### config.mk
export PLATFORM = asap7
export DESIGN_NAME = mul_div_unit
export DESIGN_NICKNAME = d
export VERILOG_FILES = /design/src/rtl/mul_div_unit.sv
export SDC_FILE = /design/constraint.sdc
export NUM_CORES = 1
export LEC_CHECK = 0
export BUFFER_PORTS_ARGS = -buffer_cell BUFx3_ASAP7_75t_R
export CORE_MARGIN = 1
export CORE_UTILIZATION = 43
export CORNER = BC
export DETAILED_ROUTE_END_ITERATION = 8
export PLACE_DENSITY_LB_ADDON = 0.1
export SKIP_CTS_REPAIR_TIMING = 1
export SLEW_MARGIN = 40
export SYNTH_ARGS = -nofsm -noshare
export SYNTH_HDL_FRONTEND = slang
export SYNTH_SLANG_ARGS = --single-unit
export TNS_END_PERCENT = 20
### constraint.sdc
# times in ps, capacitances in fF
create_clock -name clk -period 434 [get_ports clk]
set_clock_uncertainty 20 [all_clocks]
set_input_delay 43.4 -clock clk [delete_from_list [all_inputs] [get_ports clk]]
set_output_delay 43.4 -clock clk [all_outputs]
set_load 0.5 [all_outputs]
### src/rtl/mul_div_unit.sv
// mul_div_unit: iterative multiply/divide, one result bit per cycle,
// operating on magnitudes with a single-cycle sign fix-up at the end.
module mul_div_unit #(
   parameter int REG_WIDTH = 32,
   parameter int CNT_WIDTH = 6
) (
   input  logic                 clk,
   input  logic                 rst,
   input  logic                 start,
   input  logic [1:0]           op,
   input  logic [REG_WIDTH-1:0] op_a,
   input  logic [REG_WIDTH-1:0] op_b,
   output logic                 busy,
   output logic                 done,
   output logic                 div_by_zero,
   output logic [REG_WIDTH-1:0] hi,
   output logic [REG_WIDTH-1:0] lo
);
   localparam int W = REG_WIDTH;
   typedef enum logic [1:0] {IDLE, CALC, FIX, DONE} state_t;
   state_t               state;
   logic [CNT_WIDTH-1:0] cnt;
   logic                 is_div, res_neg, rem_neg, sa, sb;
   logic [W-1:0]         mag_b, abs_a, abs_b;
   logic [2*W-1:0]       acc, step, fixed;
   logic [W:0]           sum, part, diff;
   // acc holds {partial product, multiplier} or {remainder, dividend/quotient}
   always_comb begin
      sa    = op[0] & op_a[W-1];
      sb    = op[0] & op_b[W-1];
      abs_a = sa ? -op_a : op_a;
      abs_b = sb ? -op_b : op_b;
      sum   = {1'b0, acc[2*W-1:W]} + {1'b0, mag_b & {W{acc[0]}}};
      part  = {acc[2*W-1:W], acc[W-1]};
      diff  = part - {1'b0, mag_b};
      step  = !is_div ? {sum, acc[W-1:1]}
            : diff[W] ? {part[W-1:0], acc[W-2:0], 1'b0}
            : {diff[W-1:0], acc[W-2:0], 1'b1};
      fixed = !is_div ? (res_neg ? -acc : acc)
            : {rem_neg ? -acc[2*W-1:W] : acc[2*W-1:W], res_neg ? -acc[W-1:0] : acc[W-1:0]};
   end
   always_ff @(posedge clk) begin
      if (rst) begin
         state       <= IDLE;
         cnt         <= '0;
         is_div      <= 1'b0;
         res_neg     <= 1'b0;
         rem_neg     <= 1'b0;
         mag_b       <= '0;
         acc         <= '0;
         busy        <= 1'b0;
         done        <= 1'b0;
         div_by_zero <= 1'b0;
         hi          <= '0;
         lo          <= '0;
      end else begin
         done <= 1'b0;
         case (state)
            IDLE: if (start) begin
               is_div  <= op[1];
               res_neg <= sa ^ sb;
               rem_neg <= sa;
               mag_b   <= abs_b;
               acc     <= {{W{1'b0}}, abs_a};
               cnt     <= '0;
               busy    <= 1'b1;
               if (op[1] && op_b == '0) begin
                  hi          <= op_a;
                  lo          <= '1;
                  div_by_zero <= 1'b1;
                  done        <= 1'b1;
                  state       <= DONE;
               end else begin
                  state <= CALC;
               end
            end
            CALC: begin
               acc <= step;
               cnt <= cnt + 1'b1;
               if (cnt == CNT_WIDTH'(W - 1)) state <= FIX;
            end
            FIX: begin
               hi          <= fixed[2*W-1:W];
               lo          <= fixed[W-1:0];
               div_by_zero <= 1'b0;
               done        <= 1'b1;
               state       <= DONE;
            end
            default: begin
               busy  <= 1'b0;
               state <= IDLE;
            end
         endcase
      end
   end
endmodule

==> flow_metrics.env <==
export IMPL_dr_pass1_iters=4
export IMPL_nFillCells=3193
export IMPL_synth_seq_area_share=0.187
export IMPL_clock_path_buffers=2
export IMPL_regArea_um2=50.8
export IMPL_final_nets=2484
export IMPL_yosysWarnings=1
export IMPL_wl_um=8100
export IMPL_hold_violations=0
export IMPL_drv_slew=0
export IMPL_placed_cells=2494
export IMPL_clock_latency_ps=65
export IMPL_status="finished, final reports clean"
export IMPL_cts_sinks=174
export IMPL_hp_start="op_a[31]"
export IMPL_critPathRequiredTime_ps=466
export IMPL_grt_setup_unrepaired="false"
export IMPL_pre_cts_slack_ps=-3.84
export IMPL_setup_tns_ps=0
export IMPL_wl_per_cell_um=3.10
export IMPL_slew_limit_headroom=0.496
export IMPL_fp_coreArea_um2=622
export IMPL_power_switching_mw=0.775
export IMPL_switching_share=0.338
export IMPL_hp_class="input pin to flop"
export IMPL_ff2ff_path_depth=13
export IMPL_layout_cells_non_filler=2609
export IMPL_multiInputGateArea_um2=198
export IMPL_crit_start="mag_b[0]$_SDFFE_PP0P_"
export IMPL_die_x_um=27.1
export IMPL_dieArea_um2=734
export IMPL_p_clk_frac=0.315
export IMPL_wl_m2_um=3210
export IMPL_synthArstFlopShare=0
export IMPL_critPathKind="flop to flop"
export IMPL_ys_ff_latch=174
export IMPL_cts_root_buf="BUFx8"
export IMPL_routed_via_density=8.69
export IMPL_netlist_cell_type_count=43
export IMPL_antenna_left=0
export IMPL_post_route_util=0.475
export IMPL_grt_pass1_vias=19400
export IMPL_drtIter0Drc=572
export IMPL_synth_main_ff_cell="DFFHQNx1"
export IMPL_pwr_share_comb=0.379
export IMPL_clk_pin_slew_ps=12
export IMPL_ir_drop_v=0.00436
export IMPL_wl_m4_um=839
export IMPL_synth_fp_nets=2363
export IMPL_h_tree_depth=4
export IMPL_cts_tree="done"
export IMPL_synthesis_area_um2=271
export IMPL_setup_viol=0
export IMPL_drc_errors=0
export IMPL_p_int_mw=1.52
export IMPL_fin_crit_sh=0.937
export IMPL_power_density_nw_per_um2=7760
export IMPL_portBuffers=135
export IMPL_syn_inst=2292
export IMPL_io_pins=136
export IMPL_area_delta_synth_final_pct=9.24
export IMPL_rows=92
export IMPL_final_common_cell="AO21x1"
export IMPL_finalPower_mw=2.30
export IMPL_syn_mean_instance_area_um2=0.118
export IMPL_fin_ws_ps=27.4
export IMPL_worst_path_max_fanout=27
export IMPL_drv_cap=0
export IMPL_start_kind="flop"
export IMPL_cp_end_kind="flop"
export IMPL_vias=22700
export IMPL_num_antenna_cells=0
export IMPL_whs_ps=2.57
export IMPL_timing_fmax_mhz=2460
export IMPL_rrSetupSlack_ps=27
export IMPL_grt_pass1_wl_um=11600
export IMPL_worst_pin_slew_ps=161
export IMPL_gp_congestion=0.609
export IMPL_grt_start_max_net_pins=92
export IMPL_start_util=0.435
export IMPL_timing_rr_start="mag_b[0]$_SDFFE_PP0P_"
export IMPL_overflow=0
export IMPL_hold_depth=4
export IMPL_period_minus_slack_ps=407
export IMPL_critPathArrivalTime_ps=439
export IMPL_fp_dieH_um=27.1
export IMPL_placed_area_um2=281
export IMPL_grt_use_total=0.128
export IMPL_drive_gt1_frac=0.455
export IMPL_p_seq_frac=0.306
export IMPL_dpl_hpwl_um=6230
export IMPL_layout_common_cells="AO21x1, XNOR2x2, BUFx3"
export IMPL_p_leak_nw=216
export IMPL_dr_wl_m3_um=3870
export IMPL_postLayoutCellArea_um2=296
export IMPL_numCtsBuffers=17
[final timing paths]
path,end
max,acc[62]$_SDFFE_PP0P_
min,hi[31]$_SDFFE_PP0P_
max reg2reg,acc[62]$_SDFFE_PP0P_
min reg2reg,cnt[5]$_SDFFE_PP0P_
[cells in the mapped netlist, drive strengths merged, types with 33 or more instances]
cell type  number  share of area
OA21          109          0.041
XOR2           40          0.024
OR2            62          0.020
OR3            73          0.024
BUF           194          0.053
AND3           86          0.028
DFFHQN        174           0.19
NOR2           77          0.025
AND2          145          0.047
INV           187          0.030
AOI211         64          0.041
AO21          269          0.087
MAJ            33          0.016
NAND2         128          0.041
AO221          36          0.019
AOI21          49          0.021
OA211         133          0.057
XNOR2         209           0.12
[final cells by class]
cell class / instances / area share
clock buffers: 20 / 0.0201
multi-input cells: 1737 / 0.668
well taps: 184 / 0.0181
repair buffers: 296 / 0.0879
inverters: 187 / 0.0277
clock inverters: 11 / 0.00666
flip-flops and latches: 174 / 0.172
[power by group through the flow]
| stage | sequential (mW) | combinational (mW) | clock, mW |
|---|---|---|---|
| 6_report | 0.701 | 0.871 | 0.724 |
| 5_1_grt | 0.703 | 0.898 | 0.752 |
| 4_1_cts | 0.701 | 0.843 | 0.730 |
| 3_5_place_dp | 0.719 | 0.841 | 0 |
| 3_3_place_gp | 0.719 | 0.839 | 0 |
| 2_1_floorplan | 0.685 | 0.754 | 0 |
[cells by family (layout without fill, tap and decap cells)]
logic type | after synthesis | in the layout | share of synthesized area
buffers and inverters | 381 | 514 | 0.0830
XOR/XNOR | 249 | 249 | 0.148
AO/OA/AOI/OAI | 800 | 800 | 0.345
adder cells (fa/ha/maj) | 35 | 35 | 0.0175
flip-flops | 174 | 174 | 0.187
AND/OR/NAND/NOR | 653 | 653 | 0.220
[worst max-delay path, cell delays in order, from the launching register on]
cell and delay (ps):
DFFHQNx1 44, INVx1 17, AND2x2 20, FAx1 20, MAJx2 28, OA211x2 27, OA31x2 20, OA21x2 25
OA21x2 23, OR3x1 25, BUFx6f 21, NAND2x1 38, AO211x2 34, AO32x1 18
[flip-flops by register name, indices dropped and copies added (netlist names)]
name,flops
acc,64
busy,1
cnt,6
div_by_zero,1
done,1
hi,32
is_div,1
lo,32
mag_b,32
rem_neg,1
res_neg,1
state,2
[per-layer routing]
layer	GRT usage	vias up	part of all wire
M1	-	8343	-
M2	0.310	12800	0.40
M3	0.253	1431	0.48
M4	0.0352	125	0.10
M5	0.0256	0	0.021
M6	0	0	0
M7	0	-	0
Power figures use the tool's default switching activity.
